## config.mk

```make
export PLATFORM = ihp-sg13g2
export DESIGN_NAME = alu_op_sequencer_flat
export DESIGN_NICKNAME = d
export VERILOG_FILES = /design/src/rtl/alu_op_sequencer_pkg.sv /design/src/rtl/alu_op_sequencer_if.sv /design/src/rtl/alu_opcode_decoder.sv /design/src/rtl/alu_op_sequencer.sv /design/src/flat_wrapper.sv
export SDC_FILE = /design/constraint.sdc
export NUM_CORES = 1
export LEC_CHECK = 0
export BUFFER_PORTS_ARGS = -buffer_cell sg13g2_buf_2
export CAP_MARGIN = 20
export CORE_ASPECT_RATIO = 1.4
export CORE_MARGIN = 25
export CORE_UTILIZATION = 49
export CTS_CLUSTER_SIZE = 7
export DETAILED_ROUTE_END_ITERATION = 16
export PLACE_DENSITY = 0.89
export SLEW_MARGIN = 20
export SYNTH_ARGS = -nofsm -noshare
export SYNTH_HDL_FRONTEND = slang
export SYNTH_SLANG_ARGS = --single-unit
```

## constraint.sdc

```tcl
create_clock -name clk -period 1.4 [get_ports clk]
set_clock_uncertainty 0.15 [all_clocks]
set_input_delay 0.28 -clock clk [delete_from_list [all_inputs] [get_ports clk]]
set_output_delay 0.28 -clock clk [all_outputs]
set_load 0.005 [all_outputs]
```

## src/rtl/alu_op_sequencer_pkg.sv

```systemverilog
// Shared definitions for the ALU operation sequencer and the control unit:
// opcode values, one-hot ALU select constants, sequencer state type and
// the per-opcode latency lookup.
package alu_pkg;

  localparam logic [3:0] OP_ADD  = 4'd0;
  localparam logic [3:0] OP_SUB  = 4'd1;
  localparam logic [3:0] OP_MUL  = 4'd2;
  localparam logic [3:0] OP_DIV  = 4'd3;
  localparam logic [3:0] OP_SHR  = 4'd4;
  localparam logic [3:0] OP_SHRA = 4'd5;
  localparam logic [3:0] OP_SHL  = 4'd6;
  localparam logic [3:0] OP_ROR  = 4'd7;
  localparam logic [3:0] OP_ROL  = 4'd8;
  localparam logic [3:0] OP_AND  = 4'd9;
  localparam logic [3:0] OP_OR   = 4'd10;
  localparam logic [3:0] OP_NEG  = 4'd11;
  localparam logic [3:0] OP_NOT  = 4'd12;

  localparam int unsigned OPSEL_W = 13;

  localparam logic [OPSEL_W-1:0] OPSEL_ADD  = 13'h0001;
  localparam logic [OPSEL_W-1:0] OPSEL_SUB  = 13'h0002;
  localparam logic [OPSEL_W-1:0] OPSEL_MUL  = 13'h0004;
  localparam logic [OPSEL_W-1:0] OPSEL_DIV  = 13'h0008;
  localparam logic [OPSEL_W-1:0] OPSEL_SHR  = 13'h0010;
  localparam logic [OPSEL_W-1:0] OPSEL_SHRA = 13'h0020;
  localparam logic [OPSEL_W-1:0] OPSEL_SHL  = 13'h0040;
  localparam logic [OPSEL_W-1:0] OPSEL_ROR  = 13'h0080;
  localparam logic [OPSEL_W-1:0] OPSEL_ROL  = 13'h0100;
  localparam logic [OPSEL_W-1:0] OPSEL_AND  = 13'h0200;
  localparam logic [OPSEL_W-1:0] OPSEL_OR   = 13'h0400;
  localparam logic [OPSEL_W-1:0] OPSEL_NEG  = 13'h0800;
  localparam logic [OPSEL_W-1:0] OPSEL_NOT  = 13'h1000;

  typedef enum logic [2:0] {
    IDLE,
    ISSUE,
    WAIT,
    CAPTURE,
    DONE
  } seq_state_t;

  // Cycles from ISSUE until the ALU result is valid; illegal opcodes use the base path.
  function automatic int unsigned op_latency(input logic [3:0] op,
                                             input int unsigned mul_lat,
                                             input int unsigned div_lat,
                                             input int unsigned base_lat);
    case (op)
      OP_MUL:  return mul_lat;
      OP_DIV:  return div_lat;
      default: return base_lat;
    endcase
  endfunction

endpackage

```

## src/rtl/alu_op_sequencer_if.sv

```systemverilog
// Request/result handshake bundle between the control unit (master) and
// the ALU operation sequencer (slave).
// Optional ALU_SEQ_FLAGS_EN adds res_zero/res_neg result flags.
interface alu_op_sequencer_if;
  logic        req_valid;
  logic        req_ready;
  logic [3:0]  req_opcode;
  logic [31:0] req_a;
  logic [31:0] req_b;
  logic        res_valid;
  logic        res_ready;
  logic [31:0] res_hi;
  logic [31:0] res_lo;
  logic        res_err;
`ifdef ALU_SEQ_FLAGS_EN
  logic        res_zero;
  logic        res_neg;

  modport master (
    output req_valid, req_opcode, req_a, req_b, res_ready,
    input  req_ready, res_valid, res_hi, res_lo, res_err, res_zero, res_neg
  );

  modport slave (
    input  req_valid, req_opcode, req_a, req_b, res_ready,
    output req_ready, res_valid, res_hi, res_lo, res_err, res_zero, res_neg
  );
`else
  modport master (
    output req_valid, req_opcode, req_a, req_b, res_ready,
    input  req_ready, res_valid, res_hi, res_lo, res_err
  );

  modport slave (
    input  req_valid, req_opcode, req_a, req_b, res_ready,
    output req_ready, res_valid, res_hi, res_lo, res_err
  );
`endif
endinterface

```

## src/rtl/alu_opcode_decoder.sv

```systemverilog
// Combinational opcode to one-hot ALU select decoder with illegal-opcode flag.
// Shared with the control unit.
module alu_opcode_decoder
  import alu_pkg::*;
(
  input  logic [3:0]         opcode,
  output logic [OPSEL_W-1:0] op_sel,
  output logic               illegal
);

  // Map each legal opcode to its select bit; opcodes 13-15 select nothing.
  always_comb begin
    op_sel  = '0;
    illegal = 1'b0;
    case (opcode)
      OP_ADD:  op_sel = OPSEL_ADD;
      OP_SUB:  op_sel = OPSEL_SUB;
      OP_MUL:  op_sel = OPSEL_MUL;
      OP_DIV:  op_sel = OPSEL_DIV;
      OP_SHR:  op_sel = OPSEL_SHR;
      OP_SHRA: op_sel = OPSEL_SHRA;
      OP_SHL:  op_sel = OPSEL_SHL;
      OP_ROR:  op_sel = OPSEL_ROR;
      OP_ROL:  op_sel = OPSEL_ROL;
      OP_AND:  op_sel = OPSEL_AND;
      OP_OR:   op_sel = OPSEL_OR;
      OP_NEG:  op_sel = OPSEL_NEG;
      OP_NOT:  op_sel = OPSEL_NOT;
      default: illegal = 1'b1;
    endcase
  end

endmodule

```

## src/rtl/alu_op_sequencer.sv

```systemverilog
// ALU operation sequencer: accepts one opcode/operand request, drives the
// ALU operand and select lines for the operation's latency, captures
// Zhigh/Zlo and returns them over a result handshake.
// Optional ALU_SEQ_FLAGS_EN adds registered res_zero/res_neg flags.
module alu_op_sequencer
  import alu_pkg::*;
#(
  parameter int unsigned MUL_LAT  = 2,
  parameter int unsigned DIV_LAT  = 34,
  parameter int unsigned BASE_LAT = 1
) (
  input  logic               clk,
  input  logic               reset,
  alu_op_sequencer_if.slave  bus,
  output logic [31:0]        alu_y,
  output logic [31:0]        alu_b,
  output logic [OPSEL_W-1:0] alu_op_sel,
  output logic               alu_rst,
  input  logic [31:0]        alu_zhigh,
  input  logic [31:0]        alu_zlo
);

  localparam int unsigned MAX_LAT = (MUL_LAT > DIV_LAT) ?
                                    ((MUL_LAT > BASE_LAT) ? MUL_LAT : BASE_LAT) :
                                    ((DIV_LAT > BASE_LAT) ? DIV_LAT : BASE_LAT);
  localparam int unsigned CNT_W   = $clog2(MAX_LAT + 1);

  seq_state_t         state;
  logic [CNT_W-1:0]   cnt;
  logic               err_q;
  logic [OPSEL_W-1:0] dec_sel;
  logic               dec_illegal;
  logic [CNT_W-1:0]   lat_m1;

  alu_opcode_decoder u_dec (
    .opcode  (bus.req_opcode),
    .op_sel  (dec_sel),
    .illegal (dec_illegal)
  );

  assign lat_m1 = CNT_W'(op_latency(bus.req_opcode, MUL_LAT, DIV_LAT, BASE_LAT) - 1);

  // Sequencer FSM with all handshake and ALU-side outputs registered.
  always_ff @(posedge clk or negedge reset) begin
    if (!reset) begin
      state         <= IDLE;
      cnt           <= '0;
      err_q         <= 1'b0;
      alu_y         <= '0;
      alu_b         <= '0;
      alu_op_sel    <= '0;
      alu_rst       <= 1'b0;
      bus.req_ready <= 1'b1;
      bus.res_valid <= 1'b0;
      bus.res_hi    <= '0;
      bus.res_lo    <= '0;
      bus.res_err   <= 1'b0;
`ifdef ALU_SEQ_FLAGS_EN
      bus.res_zero  <= 1'b0;
      bus.res_neg   <= 1'b0;
`endif
    end else begin
      case (state)
        IDLE: begin
          if (bus.req_valid) begin
            alu_y         <= bus.req_a;
            alu_b         <= bus.req_b;
            alu_op_sel    <= dec_sel;
            alu_rst       <= (bus.req_opcode == OP_DIV);
            err_q         <= dec_illegal;
            cnt           <= lat_m1;
            bus.req_ready <= 1'b0;
            state         <= ISSUE;
          end
        end
        ISSUE, WAIT: begin
          alu_rst <= 1'b0;
          if (cnt == '0) begin
            state <= CAPTURE;
          end else begin
            cnt   <= cnt - 1'b1;
            state <= WAIT;
          end
        end
        CAPTURE: begin
          // Select is still driven this cycle so the sample sees a settled ALU.
          bus.res_hi    <= err_q ? '0 : alu_zhigh;
          bus.res_lo    <= alu_zlo;
          bus.res_err   <= err_q;
          bus.res_valid <= 1'b1;
          alu_op_sel    <= '0;
`ifdef ALU_SEQ_FLAGS_EN
          bus.res_zero  <= (alu_zlo == '0);
          bus.res_neg   <= alu_zlo[31];
`endif
          state         <= DONE;
        end
        DONE: begin
          if (bus.res_ready) begin
            bus.res_valid <= 1'b0;
            bus.res_err   <= 1'b0;
            bus.req_ready <= 1'b1;
            state         <= IDLE;
          end
        end
        default: state <= IDLE;
      endcase
    end
  end

endmodule

```

## src/flat_wrapper.sv

```systemverilog
// flat-port wrapper written by rule: the top's interface ports become plain ports
module alu_op_sequencer_flat import alu_pkg::*;
#(
  parameter int unsigned MUL_LAT  = 2,
  parameter int unsigned DIV_LAT  = 34,
  parameter int unsigned BASE_LAT = 1
)
  (clk, reset, alu_y, alu_b, alu_op_sel, alu_rst, alu_zhigh, alu_zlo, bus_req_valid, bus_req_opcode, bus_req_a, bus_req_b, bus_res_ready, bus_req_ready, bus_res_valid, bus_res_hi, bus_res_lo, bus_res_err);
  alu_op_sequencer_if bus_i ();
  input  logic clk;
  input  logic reset;
  output logic [31:0] alu_y;
  output logic [31:0] alu_b;
  output logic [OPSEL_W-1:0] alu_op_sel;
  output logic alu_rst;
  input  logic [31:0] alu_zhigh;
  input  logic [31:0] alu_zlo;
  input wire logic [$bits(bus_i.req_valid)-1:0] bus_req_valid;
  input wire logic [$bits(bus_i.req_opcode)-1:0] bus_req_opcode;
  input wire logic [$bits(bus_i.req_a)-1:0] bus_req_a;
  input wire logic [$bits(bus_i.req_b)-1:0] bus_req_b;
  input wire logic [$bits(bus_i.res_ready)-1:0] bus_res_ready;
  output wire logic [$bits(bus_i.req_ready)-1:0] bus_req_ready;
  output wire logic [$bits(bus_i.res_valid)-1:0] bus_res_valid;
  output wire logic [$bits(bus_i.res_hi)-1:0] bus_res_hi;
  output wire logic [$bits(bus_i.res_lo)-1:0] bus_res_lo;
  output wire logic [$bits(bus_i.res_err)-1:0] bus_res_err;
  assign bus_i.req_valid = bus_req_valid;
  assign bus_i.req_opcode = bus_req_opcode;
  assign bus_i.req_a = bus_req_a;
  assign bus_i.req_b = bus_req_b;
  assign bus_i.res_ready = bus_res_ready;
  assign bus_req_ready = bus_i.req_ready;
  assign bus_res_valid = bus_i.res_valid;
  assign bus_res_hi = bus_i.res_hi;
  assign bus_res_lo = bus_i.res_lo;
  assign bus_res_err = bus_i.res_err;
  alu_op_sequencer #(.MUL_LAT(MUL_LAT), .DIV_LAT(DIV_LAT), .BASE_LAT(BASE_LAT)) u_core (.clk(clk), .reset(reset), .bus(bus_i), .alu_y(alu_y), .alu_b(alu_b), .alu_op_sel(alu_op_sel), .alu_rst(alu_rst), .alu_zhigh(alu_zhigh), .alu_zlo(alu_zlo));
endmodule
```

==> flow_metrics.py, run 1 <==
metrics = {
    "grt": {
        "track_usage": 0.116,
        "antenna_found_initial": 0,
        "overflow": 0,
        "grt_max_degree": 17,
        "grt_pass1_vias": 5902,
        "grt_pass1_wl_microns": 51800,
    },
    "sta": {
        "relSlewSlack": 0.901,
        "slew_viol_final": 0,
        "whs_ns": 0.00965,
        "fmax_ghz": 0.738,
        "min_period_ns": 1.35,
        "fanout_violations": 1,
        "final-hold-violation-count": 0,
        "finalSetupViolations": 0,
        "final.setup.tns_ns": 0,
        "fin_crit_sh": 0.968,
        "tightest_slew_ns": 0.248,
    },
    "die": {
        "coreArea_sq_mm": 0.0229,
        "die_h_microns": 231,
        "taps": 0,
        "row_count": 47,
        "start_util": 0.503,
        "die_area_sq_mm": 0.0415,
        "io_pins": 281,
        "die_width_microns": 179,
    },
    "clock_tree": {
        "clk_path_buf_depth": 3,
        "worstSkewPairLatency_ns": 0.36,
        "path_clk_slew_ns": 0.03,
        "cts_max_level": 5,
        "numCtsBuffers": 49,
        "clock-root-buffer": "buf_8",
        "cts_tree": "done",
        "clock-sinks": 155,
    },
    "synth": {
        "seq_area_frac_synth": 0.660,
        "synth_fp_nets": 623,
        "synthFlopType": "dfrbpq_1",
        "syn_avg_cell_area_sq_um": 23.6,
        "synth_cell_type_count": 29,
        "yosys_register_bits": 155,
        "syn_area_sq_mm": 0.0115,
        "ys_warn_count": 1,
        "synth_cells": 487,
    },
    "drt": {
        "vias": 6056,
        "wl_metal2_microns": 20600,
        "via_per_inst": 6.08,
        "wl_per_cell_microns": 37.3,
        "drt_iter0_drc": 476,
        "drc": 0,
        "finalWirelength_microns": 37100,
        "metal4_length_microns": 2060,
        "ant_nets": 0,
        "route.top_layer_used": "Metal5",
        "metal3_length_microns": 14400,
        "firstDrtPassIters": 4,
    },
    "cells_and_area": {
        "fin_nets": 1129,
        "antenna_cells": 0,
        "post-route-util": 0.788,
        "syn_to_final_growth_pct": 56.5,
        "layout-drive-gt1-share": 0.370,
        "fin_area_sq_mm": 0.0180,
    },
    "placement": {
        "portBuffers": 280,
        "place_area_sq_mm": 0.0143,
        "place_congestion": 0.596,
        "dpl.hpwl_microns": 23500,
    },
    "critical_path": {
        "worst_setup_path_end_kind": "flip-flop",
        "cp_data_arrival_time_ns": 1.44,
        "rr_worst_depth": 6,
        "path_max_fanout": 8,
        "required_ns": 1.49,
        "crit_path_start_kind": "flip-flop",
        "crit_type": "flip-flop to flip-flop",
        "ff2ff_setup_slack_ns": 0.05,
    },
    "worst_hold_path": {
        "whs_path_depth": 3,
        "hold_path_class": "input pin to flip-flop",
    },
    "run_status": {
        "violations": "max-fanout violations",
        "status": "finished, violations left",
    },
    "flow_run": {
        "drv_cap": 0,
    },
    "power": {
        "p_leak_nw": 521,
        "irDropWorstVdd_mv": 18.2,
        "p_per_area_mw_per_mm2": 1100,
    },
}
state kept, by name, indices dropped and copies added (netlist names):
name / flops
u_core.state: 3
u_core.bus.res_valid: 1
u_core.bus.res_hi: 32
u_core.bus.res_lo: 32
u_core.cnt: 6
u_core.alu_op_sel: 13
u_core.alu_rst: 1
u_core.err_q: 1
u_core.alu_b: 32
u_core.bus.res_err: 1
u_core.alu_y: 32
u_core.bus.req_ready: 1
stage by stage:
step	setup WS [ns]	power, mW	std cells
floorplan	0.276	11.9	487
global placement	0.113	14.1	809
detailed placement	0.0713	14.3	809
CTS	0.0704	19.5	994
global route	-0.0135	20.6	996
finish	0.0452	19.9	996
logic make-up (layout without fill, tap and decap cells):
| logic type | Yosys count | after routing | share of synthesized area |
|---|---|---|---|
| and+or+nand+nor | 128 | 128 | 0.0950 |
| DFF | 155 | 155 | 0.660 |
| AOI/OAI and AO/OA | 67 | 67 | 0.0541 |
| muxes | 96 | 96 | 0.151 |
| buffers and inverters | 40 | 549 | 0.0379 |
| xor gates and xnor gates | 1 | 1 | 0.00126 |
worst paths after layout:
path	from	to
setup / recovery	u_core.state[0]	u_core.bus.res_lo[19]
hold / removal	bus_req_opcode[0]	u_core.alu_op_sel[11]
setup reg to reg	u_core.state[0]	u_core.bus.res_lo[19]
hold reg to reg	u_core.bus.res_hi[26]	u_core.bus.res_hi[26]
max in group asynchronous	reset	u_core.bus.res_hi[15]
min in group asynchronous	reset	u_core.alu_y[12]
critical path, cell delays in order, from the launching register on:
cell and delay (ns):
dfrbpq_1 0.24, nor2b_2 0.17, nand2_1 0.11, buf_4 0.13
buf_4 0.10, buf_1 0.15, mux2_1 0.19
placed cells by master (no fill, tap or decap), types with 12 or more instances in the layout:
cell type	Yosys	layout
a21oi_1	20	20
buf_1	12	43
buf_16	1	16
buf_2	5	305
buf_8	1	36
dfrbpq_1	155	155
dlygate4sd3_1	0	131
inv_1	7	12
mux2_1	96	96
nand2_1	51	51
nand2b_1	34	34
nand3_1	12	12
o21ai_1	43	43
cells in the mapped netlist (2+ instances only):
cell type	instances	share of area
nand4_1	5	0.0047
inv_1	7	0.0033
o21ai_1	43	0.034
dfrbpq_1	155	0.66
nand2b_1	34	0.027
nor2_1	8	0.0050
a21oi_1	20	0.016
nor2b_1	4	0.0032
mux2_1	96	0.15
nand3b_1	2	0.0022
buf_2	5	0.0039
nor3_1	4	0.0032
buf_4	13	0.016
buf_1	12	0.0076
and2_1	2	0.0016
a21o_1	2	0.0022
nand2_1	51	0.032
nor3_2	2	0.0028
nand3_1	12	0.0095
power breakdown:
| group | switching, mW | internal, mW |
|---|---|---|
| registers | 0.850 | 8.80 |
| clock network | 1.57 | 3.40 |
| logic | 2.35 | 2.88 |
cell type report:
| type | instances | area [sq um] |
|---|---|---|
| repair buffers | 487 | 5360 |
| fillers | 719 | 4850 |
| inverters | 8 | 45.4 |
| flip-flops and latches | 155 | 7590 |
| clock buffers | 49 | 1500 |
| clock inverters | 5 | 27.2 |
| multi-input cells | 292 | 3470 |
repair_timing:
| action | 4_1_cts | 5_1_grt |
|---|---|---|
| resized for setup | 0 | 3 |
| setup buffers | 0 | 2 |
| hold buffers | 131 | 0 |
| endpoints found under the hold margin | 130 | 0 |
| setup endpoints to repair | 0 | 7 |
routing by layer:
| layer | global-route usage | vias up |
|---|---|---|
| Metal1 | - | 2816 |
| Metal5 | 0 | - |
| Metal2 | 0.318 | 2955 |
| Metal3 | 0.154 | 278 |
| Metal4 | 0.00932 | 7 |
Note: power is estimated with default switching activity, not from simulation.
==> inputs of run 2 (changes only) <==
- ABC_AREA: default -> 1
==> run 2 against run 1 <==
Effect of this change:
- the flow still finishes with violations (max-fanout violations)
- synthesized area fell by 0.74%
- worst setup slack improved by 0.0052 ns
- clock power rose by 1%
- routed wire length rose by 4.2%
- via count fell by 0.97%
- synthesized cell count did not move
- worst hold slack improved by 0.029 ns
- largest power group unchanged
- total power rose by 2.2%
- register-to-register slack barely moved
==> flow_metrics.py, run 2 <==
metrics = {
    "cells_and_area": {
        "syn_to_final_growth_pct": 58.0,
        "nFillCells": 739,
        "layout-drive-gt1-share": 0.381,
        "seqCellArea_sq_mm": 0.00760,
        "final_common_cell": "buf_2",
        "multiInputGateArea_sq_mm": 0.00319,
        "antenna_cells": 0,
        "final_cell_mix": "buf_2, dfrbpq_1, dlygate4sd3_1, mux2_1, nand2_1",
        "fin_nets": 1138,
    },
    "run_status": {
        "status": "finished, violations left",
        "violations": "max-fanout violations",
    },
    "power": {
        "p_total_mw": 20.3,
        "p_leak_nw": 509,
        "p_per_area_mw_per_mm2": 1120,
        "irDropWorstVdd_mv": 16.7,
    },
    "sta": {
        "fanout_violations": 1,
        "slew_viol_final": 0,
        "relSlewSlack": 0.900,
        "final.setup.tns_ns": 0,
        "tightest_slew_ns": 0.252,
        "finalSetupViolations": 0,
        "fin_crit_sh": 0.964,
        "min_period_ns": 1.35,
        "fmax_ghz": 0.741,
        "final-hold-violation-count": 0,
    },
    "die": {
        "row_count": 47,
        "die_width_microns": 179,
        "start_util": 0.501,
        "die_area_sq_mm": 0.0413,
        "io_pins": 281,
        "coreArea_sq_mm": 0.0228,
        "die_h_microns": 231,
        "taps": 0,
    },
    "synth": {
        "ys_warn_count": 1,
        "yosys-top-cells-area": "dfrbpq_1, mux2_1, nand2_1, o21ai_1, inv_1",
        "netlist_top_cells_count": "dfrbpq_1, mux2_1, nand2_1, o21ai_1, inv_1",
        "synth_top_area_share": 0.665,
        "synth_cell_type_count": 26,
        "synthFlopType": "dfrbpq_1",
        "syn_avg_cell_area_sq_um": 23.4,
        "synth_top_area_cell": "dfrbpq_1",
        "yosys_register_bits": 155,
        "yosys.cell_count.top_type": "dfrbpq_1",
        "synth_fp_nets": 623,
        "syn_area_sq_mm": 0.0114,
        "seq_area_frac_synth": 0.665,
        "synth_cells": 487,
    },
    "drt": {
        "ant_nets": 0,
        "metal3_length_microns": 14800,
        "vias": 5997,
        "drc": 0,
        "metal4_length_microns": 2960,
        "via_per_inst": 5.97,
        "drt_iter0_drc": 422,
        "wl_metal2_microns": 20900,
        "firstDrtPassIters": 4,
        "wl_per_cell_microns": 38.5,
        "finalWirelength_microns": 38700,
    },
    "critical_path": {
        "r2r-end": "u_core.alu_b[24]",
        "cp_data_arrival_time_ns": 1.44,
        "timing.rr.start": "u_core.state[0]",
        "crit_chain": "nor2_2 -> inv_4 -> nor2_2 -> inv_2 -> nor2_2 -> buf_8 -> buf_1 -> buf_1 -> mux2_1",
        "max_stage_delay_ns": 0.19,
        "required_ns": 1.49,
        "path_max_fanout": 7,
        "crit_top_cell": "nor2_2",
        "crit_path_start_kind": "flip-flop",
        "worst_setup_path_end_kind": "flip-flop",
        "rr_worst_depth": 9,
        "crit_type": "flip-flop to flip-flop",
        "cp-startpoint": "u_core.state[0]",
        "ff2ff_setup_slack_ns": 0.05,
        "cp-endpoint": "u_core.alu_b[24]",
        "cpMaxStageDelayCell": "dfrbpq_2",
    },
    "grt": {
        "grt_util_metal3": 0.162,
        "grt-busiest-layer": "Metal2",
        "grt_pass1_wl_microns": 54300,
        "grtUsagemetal4": 0.0167,
        "overflow": 0,
        "grtUsagemetal2": 0.333,
        "track_usage": 0.123,
        "antenna_found_initial": 0,
        "grt_max_degree": 17,
        "grt_pass1_vias": 6026,
    },
    "flow_run": {
        "drv_cap": 0,
    },
    "worst_hold_path": {
        "hold_path_class": "input pin to flip-flop",
    },
    "placement": {
        "portBuffers": 280,
        "dpl.hpwl_microns": 23400,
        "place_congestion": 0.633,
    },
    "clock_tree": {
        "clock-root-buffer": "buf_8",
        "cts_max_level": 5,
        "clk_path_buf_depth": 3,
        "cts_tree": "done",
        "numCtsBuffers": 49,
        "clock-sinks": 155,
        "path_clk_slew_ns": 0.03,
        "worstSkewPairLatency_ns": 0.36,
    },
}
run 2: cell types whose count changed in the layout (fill, tap and decap cells not counted), sizes merged, moves of 3 or more:
| cell | change |
|---|---|
| inv | +40 |
| nand2 | +16 |
| a21oi | -16 |
| nor2 | +6 |
| o21ai | +3 |
| nand4 | -5 |
| nor2b | -3 |
| nand2b | -30 |
run 2: repair_timing:
action,in CTS,in global routing
hold buffers,132,0
endpoints found under the setup margin,1,69
endpoints found under the hold margin,134,0
resized for setup,1,11
pin swaps,0,2
setup buffers,0,4
run 2: layer usage:
metal,part of all wire,vias to the layer above
Metal4,0.077,0
Metal3,0.38,302
Metal2,0.54,2913
Metal1,-,2782
Metal5,0,-
run 2: per-stage QoR:
step                worst slack [ns]  instances  hold slack [ns]  instance area (sq um)  utilization
detailed placement            0.0183        815            0.131                  14300        0.627
global placement              0.0520        815            0.128                  14300        0.627
global route                 -0.0246       1005           0.0277                  18000        0.792
finish                        0.0503       1005           0.0390                  18000        0.792
CTS                           0.0193       1001          0.00140                  18000        0.789
floorplan                      0.205        487            0.121                  11400            -
run 2: report_power, final:
group | switching [mW] | internal (mW)
sequential | 0.871 | 8.88
combinational | 2.56 | 2.96
clock | 1.62 | 3.40
run 2: critical path: cells and delay by family (launching register included):
family        cells  cell delay, ns
buf+inv           5            0.41
flops             1            0.19
mux               1            0.18
simple gates      3            0.29
run 2: logic make-up (layout without fill, tap and decap cells):
kind of cell / after synthesis / count (layout) / share of synthesized area
AO/OA/AOI/OAI: 55 / 55 / 0.0459
flip-flops: 155 / 155 / 0.665
buffers and inverters: 70 / 588 / 0.0558
XOR/XNOR: 1 / 1 / 0.00127
multiplexers: 96 / 96 / 0.153
AND/OR/NAND/NOR: 110 / 110 / 0.0792
run 2: how the worst min path moves through the flow:
stage,cells past startpoint,slack [ns],from,end
2_1_floorplan,2,0.12,u_core.cnt[4],u_core.cnt[4]
3_3_place_gp,2,0.13,u_core.alu_op_sel[5],u_core.alu_op_sel[5]
3_5_place_dp,2,0.13,u_core.alu_op_sel[5],u_core.alu_op_sel[5]
4_1_cts,4,0.001,bus_req_opcode[3],u_core.alu_op_sel[5]
5_1_grt,4,0.03,bus_req_opcode[3],u_core.alu_op_sel[5]
6_report,4,0.04,bus_req_opcode[2],u_core.alu_op_sel[9]
run 2: final cells by class:
| class | count | area share |
|---|---|---|
| sequential | 155 | 0.421 |
| multi-input combinational | 262 | 0.177 |
| clock buffer | 49 | 0.0834 |
| timing repair buffer | 486 | 0.302 |
| inverter | 48 | 0.0154 |
| clock inverter | 5 | 0.00151 |
